### config.mk
export PLATFORM = asap7
export DESIGN_NAME = miniled_bank_sched
export DESIGN_NICKNAME = d
export VERILOG_FILES = /design/src/rtl/miniled_bank_sched_pkg.sv /design/src/rtl/miniled_scan_cnt.sv /design/src/rtl/miniled_bank_sched.sv
export SDC_FILE = /design/constraint.sdc
export NUM_CORES = 1
export LEC_CHECK = 0
export BUFFER_PORTS_ARGS = -buffer_cell BUFx2_ASAP7_75t_R
export CAP_MARGIN = 15
export CORE_MARGIN = 2
export CORE_UTILIZATION = 25
export CORNER = WC
export DETAILED_ROUTE_END_ITERATION = 8
export SYNTH_ARGS = -nofsm -noshare
export SYNTH_HDL_FRONTEND = slang
export SYNTH_SLANG_ARGS = --single-unit
### constraint.sdc
# times in ps, capacitances in fF
create_clock -name I_clk -period 800 [get_ports I_clk]
set_input_delay 40 -clock I_clk [delete_from_list [all_inputs] [get_ports I_clk]]
set_output_delay 40 -clock I_clk [all_outputs]
set_load 1 [all_outputs]
### src/rtl/miniled_bank_sched_pkg.sv
// ============================================================================
// miniled_bank_sched_pkg
// Shared types and constants for the mini-LED bank scheduler.
// Rev 1.0 - initial release
// ============================================================================
`default_nettype none

package miniled_bank_sched_pkg;

  typedef enum logic [0:0] {
    ST_FILL = 1'b0,
    ST_FULL = 1'b1
  } wr_state_e;

  localparam int         SCAN_LINES = 4;
  localparam logic [3:0] SCAN_RST   = 4'b0001;
  localparam int         LATCH_W    = 7;

endpackage

`default_nettype wire

### src/rtl/miniled_scan_cnt.sv
// ============================================================================
// miniled_scan_cnt
// Scan-line / latch-group position counter with end-of-frame pulse.
// Rev 1.0 - initial release
// ============================================================================
`default_nettype none

module miniled_scan_cnt
  import miniled_bank_sched_pkg::*;
#(
  parameter int LATCH_N = 64,
  parameter int SCAN_N  = SCAN_LINES
) (
  input  logic               clk,
  input  logic               rst,
  input  logic               frame_start,
  input  logic               latch,
  output logic [SCAN_N-1:0]  scan,
  output logic [LATCH_W-1:0] latch_cnt,
  output logic               frame_end
);

  localparam logic [LATCH_W-1:0] LAST_LATCH = LATCH_W'(LATCH_N - 1);
  localparam logic [SCAN_N-1:0]  SCAN_INIT  = SCAN_N'(SCAN_RST);

  logic w_line_done;

  assign w_line_done = (latch_cnt == LAST_LATCH);

  // A frame start resynchronises position and wins over a coincident latch.
  always_ff @(posedge clk or posedge rst) begin
    if (rst) begin
      scan      <= SCAN_INIT;
      latch_cnt <= '0;
      frame_end <= 1'b0;
    end else if (frame_start) begin
      scan      <= SCAN_INIT;
      latch_cnt <= '0;
      frame_end <= 1'b0;
    end else if (latch) begin
      if (w_line_done) begin
        latch_cnt <= '0;
        scan      <= {scan[SCAN_N-2:0], scan[SCAN_N-1]};
        frame_end <= scan[SCAN_N-1];
      end else begin
        latch_cnt <= latch_cnt + LATCH_W'(1);
        frame_end <= 1'b0;
      end
    end else begin
      frame_end <= 1'b0;
    end
  end

endmodule

`default_nettype wire

### src/rtl/miniled_bank_sched.sv
// ============================================================================
// miniled_bank_sched
// Double-buffered SRAM bank scheduler with writer FSM and scan sequencing.
// Rev 1.0 - initial release
// ============================================================================
`default_nettype none

module miniled_bank_sched
  import miniled_bank_sched_pkg::*;
#(
  parameter int LATCH_N = 64,
  parameter int SCAN_N  = SCAN_LINES
) (
  input  logic               I_clk,
  input  logic               I_rst,
  input  logic               I_wr_done,
  input  logic               I_rd_frame_start,
  input  logic               I_rd_latch,
  output logic               O_wr_bank,
  output logic               O_rd_bank,
  output logic               O_wr_en,
  output logic               O_swap,
  output logic               O_repeat,
  output logic               O_ovf,
  output logic [SCAN_N-1:0]  O_scan,
  output logic [LATCH_W-1:0] O_latch_cnt,
  output logic               O_frame_end
);

  wr_state_e r_state;
  wr_state_e w_state_nxt;
  logic      w_wr_bank_nxt;
  logic      w_wr_en_nxt;
  logic      w_swap_nxt;
  logic      w_repeat_nxt;
  logic      w_ovf_nxt;

  always_ff @(posedge I_clk or posedge I_rst) begin
    if (I_rst) begin
      r_state   <= ST_FILL;
      O_wr_bank <= 1'b0;
      O_rd_bank <= 1'b1;
      O_wr_en   <= 1'b1;
      O_swap    <= 1'b0;
      O_repeat  <= 1'b0;
      O_ovf     <= 1'b0;
    end else begin
      r_state   <= w_state_nxt;
      O_wr_bank <= w_wr_bank_nxt;
      O_rd_bank <= ~w_wr_bank_nxt;
      O_wr_en   <= w_wr_en_nxt;
      O_swap    <= w_swap_nxt;
      O_repeat  <= w_repeat_nxt;
      O_ovf     <= w_ovf_nxt;
    end
  end

  always_comb begin
    w_state_nxt = r_state;
    case (r_state)
      ST_FILL: if (I_wr_done)        w_state_nxt = ST_FULL;
      ST_FULL: if (I_rd_frame_start) w_state_nxt = ST_FILL;
      default:                       w_state_nxt = ST_FILL;
    endcase
  end

  // A done arriving together with a frame start while filling defers the swap
  // to the following frame start; the current frame repeats the old bank.
  always_comb begin
    w_swap_nxt    = (r_state == ST_FULL) && I_rd_frame_start;
    w_repeat_nxt  = (r_state == ST_FILL) && I_rd_frame_start;
    w_wr_bank_nxt = O_wr_bank ^ w_swap_nxt;
    w_wr_en_nxt   = (w_state_nxt == ST_FILL);
    w_ovf_nxt     = O_ovf | ((r_state == ST_FULL) && I_wr_done);
  end

  miniled_scan_cnt #(
    .LATCH_N (LATCH_N),
    .SCAN_N  (SCAN_N)
  ) u_scan_cnt (
    .clk         (I_clk),
    .rst         (I_rst),
    .frame_start (I_rd_frame_start),
    .latch       (I_rd_latch),
    .scan        (O_scan),
    .latch_cnt   (O_latch_cnt),
    .frame_end   (O_frame_end)
  );

endmodule

`default_nettype wire

* Yosys cells after proc, flatten, opt, wreduce, memory -nomap -nowiden
Cells that the tools add are included.
** Storage, ports and cells
- Output and inout port bits :: 18
- Input port bits :: 5
- Register bits after elaboration :: 19
** Cells by class
- Muxes and demuxes :: 12
- Add/sub/neg operators :: 1
- Bitwise gates (word level) :: 5
- Eq/ne operators :: 1
- Reductions and logical operators :: 6
** Operator list (number)
- 2-to-1 mux 7 bit :: 3
- 2-to-1 mux 4 bit :: 3
- adder 7 x 1 -> 7 bit (second input constant) :: 1
- == test 7 x 6 -> 1 bit (second input constant) :: 1
- 2-to-1 mux 1 bit :: 5
- nonzero test 2 bit :: 2
- logical AND 1 bit :: 3
- NOT 1 bit :: 3
- one-hot mux 1 bit (2 select lines) :: 1
- AND reduction 2 bit :: 1
- OR 1 bit :: 1
- XOR 1 bit :: 1

* Depth between registers and ports, before layout
Gate-level depths: netlist of the first run.
- Depth in word-level cells :: 4
- Gate-level depth with buffers :: 5
- Gate-level depth less buffers :: 4

* Hierarchy
From an unflattened synthesis of the first run, not the netlist that was laid out.
** Unflattened totals
- Cell total of the unflattened synthesis :: 88
- Area, all modules :: 12.903 sq um
** By module, submodules not included
- miniled_scan_cnt :: cells each 64, area each 8.908 sq um, seq. area each 4.549 sq um, instances 1
- miniled_bank_sched :: cells each 24, area each 3.995 sq um, seq. area each 2.654 sq um, instances 1

* Worst setup path before layout of the first run
Ideal clock, no wire load.
- Path type :: register to register
- Start :: register u_scan_cnt.latch_cnt[1]
- End :: register u_scan_cnt.scan[1]
- Stages on the path, launching flop included :: 6
- Required time :: 789.4 ps
- Setup slack :: 381.0 ps
- Data arrival time :: 408.4 ps
- Buffers on the path :: 1
- Clock period less this slack :: 419.0 ps
- Library setup time :: 10.6 ps
- Path through :: DFFASRHQNx1 -> OR4x1 -> OR5x1 -> OR2x2 -> OA211x2 -> BUFx6f
** Between the ends
- Longest elaborated chain between the ends :: 3
** Ends and longest elaborated chain
- from (decl) :: RTL line miniled_scan_cnt.sv:19 : output logic [LATCH_W-1:0] latch_cnt,
- from (signal assigned) :: RTL line miniled_scan_cnt.sv:46 : latch_cnt <= latch_cnt + LATCH_W'(1);
- == test 7 x 6 -> 1 bit :: RTL line miniled_scan_cnt.sv:28 : assign w_line_done = (latch_cnt == LAST_LATCH);
- nonzero test 2 bit (no source line)
- AND reduction 2 bit (no source line)
- to (signal assigned) :: RTL line miniled_scan_cnt.sv:43 : scan <= {scan[SCAN_N-2:0], scan[SCAN_N-1]};
- to (decl) :: RTL line miniled_scan_cnt.sv:18 : output logic [SCAN_N-1:0] scan,
Every way passes these cells.
A chain may end at the register's enable or synchronous reset.

* Worst setup path in the final report of the first run
- Start :: register u_scan_cnt.latch_cnt[1]
- End :: register u_scan_cnt.scan[2]
Same word-level chain as after synthesis.

==> results of run 1 <==
## layer usage
metal	global-route usage, %	share of wire (%)	wire length (microns)
M4	0.881	7.5	17
M2	5.48	40	92
M6	0	0	0
M3	4.46	46	105
M5	1.64	5.7	13
M7	0	0	0
## power groups by stage
stage / logic (mW) / clock network (mW) / registers (mW)
floorplan: 0.00486 / 0 / 0.0196
global placement: 0.00779 / 0 / 0.0197
detailed placement: 0.00792 / 0 / 0.0198
CTS: 0.00806 / 0.0111 / 0.0193
global route: 0.00848 / 0.0119 / 0.0194
finish: 0.00781 / 0.0108 / 0.0192
## flip-flops by register name (all words and copies together), names as in the netlist
signal / cells
u_scan_cnt.frame_end: 1
O_wr_bank: 1
O_rd_bank: 1
u_scan_cnt.latch_cnt: 7
r_state: 1
O_repeat: 1
u_scan_cnt.scan: 4
O_wr_en: 1
O_swap: 1
O_ovf: 1
## per-stage QoR
| stage | cells | instance area, sq um | total power [mW] | hold slack [ps] | util [%] |
|---|---|---|---|---|---|
| after floorplan | 103 | 13.2 | 0.0245 | 32.6 | - |
| after global placement | 172 | 15.9 | 0.0275 | 71.3 | 33.8 |
| after detailed placement | 172 | 15.9 | 0.0277 | 72.0 | 33.8 |
| after CTS | 178 | 16.3 | 0.0384 | 8.44 | 34.8 |
| after global routing | 178 | 16.3 | 0.0397 | 3.78 | 34.8 |
| final | 178 | 16.3 | 0.0379 | 7.95 | 34.8 |
## critical path: cells and delay by family, from the launching register on
family	cells	cell delay (ps)
AO/OA/AOI/OAI	1	53
flip-flops	1	132
AND/OR/NAND/NOR	3	227
## cells by family (layout without fill, tap and decap cells)
family	Yosys count	count (layout)	synth area share, %
flops	19	19	58.0
compound gates	9	9	7.99
xor+xnor	2	2	2.59
other cells	1	19	0.353
buf+inv	30	55	12.8
simple gates	24	24	18.2
## what timing repair did
action | in CTS | in global routing
hold buffers | 2 | 0
setup endpoints to repair | 0 | 0
endpoints found under the hold margin | 4 | 0
## cell usage in the layout (no fill, tap or decap)
master / n
AO21x1: 2
BUFx2: 28
OA211x2: 4
AOI21x1: 1
XNOR2x2: 2
NAND2x1: 6
OR4x2: 1
OR2x4: 1
INVx4: 1
OR5x1: 2
AND3x1: 5
AND2x2: 2
OR4x1: 3
DFFASRHQNx1: 19
INVx1: 25
TIEHIx1: 19
OR2x2: 2
OAI21x1: 2
NOR2x1: 2
INVx2: 1
## layout make-up
class / instances / area, sq um / area share, %
Clock buffer: 3 / 0.219 / 1.34
Tap cell: 50 / 1.46 / 8.92
Multi-Input combinational cell: 35 / 3.57 / 21.9
Clock inverter: 1 / 0.0875 / 0.535
Timing Repair Buffer: 25 / 1.82 / 11.2
Sequential cell: 19 / 7.20 / 44.1
Tie cell: 19 / 0.831 / 5.08
Inverter: 26 / 1.15 / 7.05
## worst min path at each step
stage / endpoint / startpoint / depth (start not counted) / slack [ps]
6_report: u_scan_cnt.latch_cnt[1]$_DFFE_PP0P_ / I_rd_frame_start / 3 / 8
5_1_grt: u_scan_cnt.latch_cnt[0]$_DFFE_PP0P_ / I_rd_latch / 3 / 4
4_1_cts: u_scan_cnt.latch_cnt[1]$_DFFE_PP0P_ / I_rd_frame_start / 3 / 8
3_5_place_dp: u_scan_cnt.latch_cnt[1]$_DFFE_PP0P_ / I_rd_frame_start / 2 / 72
3_3_place_gp: u_scan_cnt.latch_cnt[1]$_DFFE_PP0P_ / I_rd_frame_start / 2 / 71
2_1_floorplan: u_scan_cnt.latch_cnt[1]$_DFFE_PP0P_ / I_rd_frame_start / 1 / 33
==> run metrics, run 1 <==
most instantiated cells after synthesis 25 x INVx1, 19 x DFFASRHQNx1, 6 x NAND2x1; clock buffer depth 2; Post-CTS Setup Repair Bufs 0; Port Buffer Count 22; final number of setup-violating endpoints 0; total CTS buffers 3; final setup TNS 0 ps; Synth top area share 58.0%; CP startpoint kind register; sequence of cells on the critical path OR4x1 -> OR5x1 -> OR2x2 -> OA211x2; CP Class reg -> reg; status complete, no violations; Final ANT Viol Nets 0; top post-synthesis cells by area DFFASRHQNx1 58%, INVx1 8.8%, NAND2x1 4.2%; cell taking the most area after synthesis DFFASRHQNx1; Clock transition at path regs 56 ps; crit end category register; asr flop ratio synth 100%; internal reg-to-reg setup slack 383 ps; final hold violation count 0; Die Wd 11.0 microns; Fmax achieved 2400 MHz; CP Max Fanout 6; Pre-antenna DRT Iters 2; synthesized flop and latch total 19; Remaining DRCs 0; Worst EP arrival 483 ps; gr usage total 2.53%; count leader, synth INVx1; pwr/cell area 2320 nW/um^2; DP Worst Slack 391 ps; WP data required 866 ps; full die area 122 sq um; Clock H-tree levels 1; io pins 23; final-layout fill cell count 254; P_leak 153 nW; Synth-to-Final Area Change 31.7%; Rows 25; synthesized area per cell 0.146 sq um; Vias/cell 4.57; final RePlAce weighted congestion 0.493; CTS tree done; Worst Hold Class in -> reg; slowest CP cell DFFASRHQNx1; vias in the first global route 802; drt wl/cell 1.28 microns; Clock Skew 7.09 ps; global route overflow 0; NetSw 0.0125 mW; maximum VDD drop 0.000732 V; Die Span Y 11.0 microns; CTS root buf BUFx2; ant diodes 0; largest net degree at the start of global routing 20; P_int 0.0253 mW; post-DP HPWL 190 microns; worst r2r path cells 4; Netlist cell types 20; period utilisation layout 52.1%; Switching Fraction 32.9%; Final min period 417 ps; Post-synth top flop DFFASRHQNx1; Worst Setup EP u_scan_cnt.scan[2]$_DFFE_PP0P_; sequential fraction of the synthesis area 58.0%; Final #Nets 134; Worst Slack Setup Final 383 ps; mapped cell area 12.4 sq um; sequential share of power 50.8%; routed vias 813; clock latency on the worst-skew pair 69 ps; final WL 228 microns; Reg2Reg Capture Point u_scan_cnt.scan[2]$_DFFE_PP0P_; worst slew pin tran 129 ps; Slew Limit Fails 0; PostCTS Resize Cnt 0; Worst slew margin 59.6%; Critical Path Source u_scan_cnt.latch_cnt[1]$_DFFE_PP0P_; Cells after Synth 85; YS warnings 1; Core Footprint 47.0 sq um; layout cell share with drive strength beyond 1 32.8%; Clock Power Share 28.6%; RSZ-0062 raised after global routing false; Initial DRC Count 10; Comb pwr share 20.6%; Max stage delay on crit path 132 ps; r2r startpoint u_scan_cnt.latch_cnt[1]$_DFFE_PP0P_; first-pass GRT wire length 396 microns; Max-cap violations 0; Clock Sink Count 19; Starting Density 26.4%
(Power assumes the default switching activity.)
==> inputs of run 2 (changes only) <==
- ABC_AREA: unset -> 1
- clock period: 800 -> 410 ps (I/O delays scaled with it)
==> run metrics, run 2 <==
status complete, no violations; most common cell after layout, fill and taps aside BUFx2; Final min period 307 ps (-110 ps); Comb pwr share 22.3% (+1.7 points); Worst Hold End u_scan_cnt.scan[0]$_DFFE_PP1P_; final WL 263 microns (+15%); largest reg by FF count u_scan_cnt.latch_cnt; post-DP HPWL 215 microns (+13%); WHS Path Cells 3 (unchanged); sequential fraction of the synthesis area 51.0% (-7.0 points); final-layout fill cell count 283 (+11%); r2r startpoint u_scan_cnt.latch_cnt[2]$_DFFE_PP0P_; Clock H-tree levels 1 (unchanged); Remaining DRCs 0 (unchanged); RSZ-0062 raised after global routing false; top post-synthesis cells by area DFFASRHQNx1 51%, NOR2x1 8.7%, INVx1 7.4%; gr usage total 2.49% (-0.035 points); routed vias 872 (+7.3%); global route overflow 0 (unchanged); Worst slew margin 41.5% (-18 points); clock latency on the worst-skew pair 67 ps (-2 ps); Post-synth top flop DFFASRHQNx1; first-pass GRT wire length 418 microns (+5.6%); WP data required 451 ps (-415 ps); Starting Density 26.0% (-0.41 points); Switching Fraction 30.9% (-2.0 points); total CTS buffers 3 (unchanged); Synth top area share 51.0% (-7.0 points); P_int 0.0572 mW (+130%); P_leak 172 nW (+12%); CTS tree done; ant diodes 0 (unchanged); NetSw 0.0256 mW (+110%); final setup TNS 0 ps (unchanged); clock buffer depth 2 (unchanged); Die Wd 11.5 microns (+4.2%); io pins 23 (unchanged); synthesized flop and latch total 19 (unchanged); YS warnings 1 (unchanged); Final #Nets 151 (+13%); Final Cell Area 18.5 sq um (+13%); Core Footprint 54.3 sq um (+16%); biggest regs u_scan_cnt.latch_cnt: 7 flops, u_scan_cnt.scan: 4 flops; count leader, synth INVx1; number of flip-flops in the largest register 7 (unchanged); synthesized area per cell 0.144 sq um (-1.3%); Clock Sink Count 19 (unchanged); Netlist cell types 21 (+5.0%); most instantiated cells after synthesis 24 x INVx1, 19 x DFFASRHQNx1, 14 x NOR2x1; maximum VDD drop 0.000952 V (+30%); cell taking the most area after synthesis DFFASRHQNx1; sequential share of power 44.9% (-5.9 points); Rows 27 (+8.0%); Port Buffer Count 22 (unchanged); Slew Limit Fails 0 (unchanged); Worst Hold Class in -> reg; most frequent cells in the layout 30 x BUFx2, 24 x INVx1, 19 x DFFASRHQNx1, 19 x TIEHIx1, 14 x NOR2x1; Die Span Y 11.5 microns (+4.2%); period utilisation layout 74.9% (+23 points); worst slew pin tran 187 ps (+57.9 ps); CP Max Fanout 4 (-2); worst r2r path cells 5 (+1); CTS root buf BUFx2; final number of setup-violating endpoints 0 (unchanged); Area after DPL 17.7 sq um (+12%); final hold violation count 0 (unchanged); internal reg-to-reg setup slack 103 ps (-280 ps); Max-cap violations 0 (unchanged); largest net degree at the start of global routing 14 (-30%); Initial DRC Count 7 (-3); Post-CTS Setup Repair Bufs 0 (unchanged); hold_sp I_rd_frame_start; mapped cell area 14.1 sq um (+14%); Pre-antenna DRT Iters 2 (unchanged); drt wl/cell 1.32 microns (+3.2%); CP startpoint kind register; Clock Skew 5.93 ps (-1.16 ps); crit end category register; full die area 133 sq um (+8.7%); Cells after Synth 98 (+15%); final RePlAce weighted congestion 0.494 (+0.26%); vias in the first global route 885 (+10%); Fmax achieved 3260 MHz (+36%); Synth-to-Final Area Change 30.8%; pwr/cell area 4490 nW/um^2 (+94%); Clock Power Share 32.8% (+4.2 points); layout cell share with drive strength beyond 1 31.0% (-1.8 points); asr flop ratio synth 100% (unchanged); Worst EP arrival 348 ps (-135 ps); Reg2Reg Capture Point u_scan_cnt.scan[1]$_DFFE_PP0P_; Vias/cell 4.38 (-4.1%); Clock transition at path regs 51 ps (-5 ps); Final ANT Viol Nets 0 (unchanged); CP Class reg -> reg
run 2: cell count changes in the layout (fill, tap and decap cells not counted), moves of 2 or more:
cell / previous run / this run
OR2x2: 2 / 0
OR4x1: 3 / 0
NOR2x2: 0 / 2
BUFx2: 28 / 30
OR5x1: 2 / 0
AO21x1: 2 / 4
NOR2x1: 2 / 14
OA21x2: 0 / 3
NAND2x2: 0 / 2
OA211x2: 4 / 0
XNOR2x2: 2 / 0
OAI21x1: 2 / 9
run 2: critical path, stage by stage (launching register included):
cell and delay, ps:
DFFASRHQNx1 125, NOR2x1 47, NAND2x1 35, NOR2x2 30
NAND2x2 23, OAI21x1 20
run 2: layer usage:
layer | track usage [%] | routed length [microns] | vias to the layer above
M1 | - | - | 358
M2 | 4.59 | 93 | 457
M3 | 5.07 | 130 | 41
M4 | 1.01 | 21 | 16
M5 | 1.52 | 17 | 0
M6 | 0 | 0 | 0
M7 | 0 | 0 | -
run 2: final cells by class:
cell class,instances,area [sq um],share of cell area (%)
Tap cell,54,1.57,8.53
Inverter,28,1.41,7.66
Multi-Input combinational cell,48,5.04,27.3
Clock buffer,4,0.423,2.29
Timing Repair Buffer,27,1.97,10.7
Tie cell,19,0.831,4.50
Sequential cell,19,7.20,39.0
run 2: cell families after synthesis:
group                  share of synthesized area, %
AND/OR/NAND/NOR                                21.7
buffers and inverters                          12.9
flip-flops                                     51.0
AO/OA/AOI/OAI                                  12.9
XOR/XNOR                                       1.14
other                                         0.310
run 2: power groups by stage:
stage	Sequential, mW	Combinational [mW]	Clock, mW
global placement	0.0382	0.0182	0
CTS	0.0373	0.0188	0.0279
finish	0.0373	0.0185	0.0272
detailed placement	0.0383	0.0183	0
global route	0.0376	0.0198	0.0291
floorplan	0.0380	0.0132	0
run 2: metrics by stage:
stage                     hold WS (ps)  power, mW  cells  util, %  setup slack [ps]
after floorplan                   30.4     0.0513    116        -               121
after global placement            59.1     0.0564    191     32.7               106
after detailed placement          59.4     0.0565    191     32.7               106
after CTS                         3.02     0.0840    199     34.0               101
after global routing              3.30     0.0864    199     34.0              93.7
final                             5.65     0.0829    199     34.0               103
run 2: worst max path at each step:
stage / startpoint / end / slack (ps) / cells after the start
after floorplan: u_scan_cnt.latch_cnt[2]$_DFFE_PP0P_ / u_scan_cnt.scan[1]$_DFFE_PP0P_ / 121 / 5
after global placement: u_scan_cnt.latch_cnt[2]$_DFFE_PP0P_ / u_scan_cnt.scan[1]$_DFFE_PP0P_ / 106 / 5
after detailed placement: u_scan_cnt.latch_cnt[2]$_DFFE_PP0P_ / u_scan_cnt.scan[2]$_DFFE_PP0P_ / 106 / 5
after CTS: u_scan_cnt.latch_cnt[2]$_DFFE_PP0P_ / u_scan_cnt.scan[2]$_DFFE_PP0P_ / 101 / 5
after global routing: u_scan_cnt.latch_cnt[2]$_DFFE_PP0P_ / u_scan_cnt.scan[2]$_DFFE_PP0P_ / 94 / 5
final: u_scan_cnt.latch_cnt[2]$_DFFE_PP0P_ / u_scan_cnt.scan[1]$_DFFE_PP0P_ / 103 / 5
run 2: timing repair:
action / 4_1_cts / 5_1_grt
hold endpoints to repair: 14 / 0
gates resized for setup: 0 / 0
hold buffers: 4 / 0
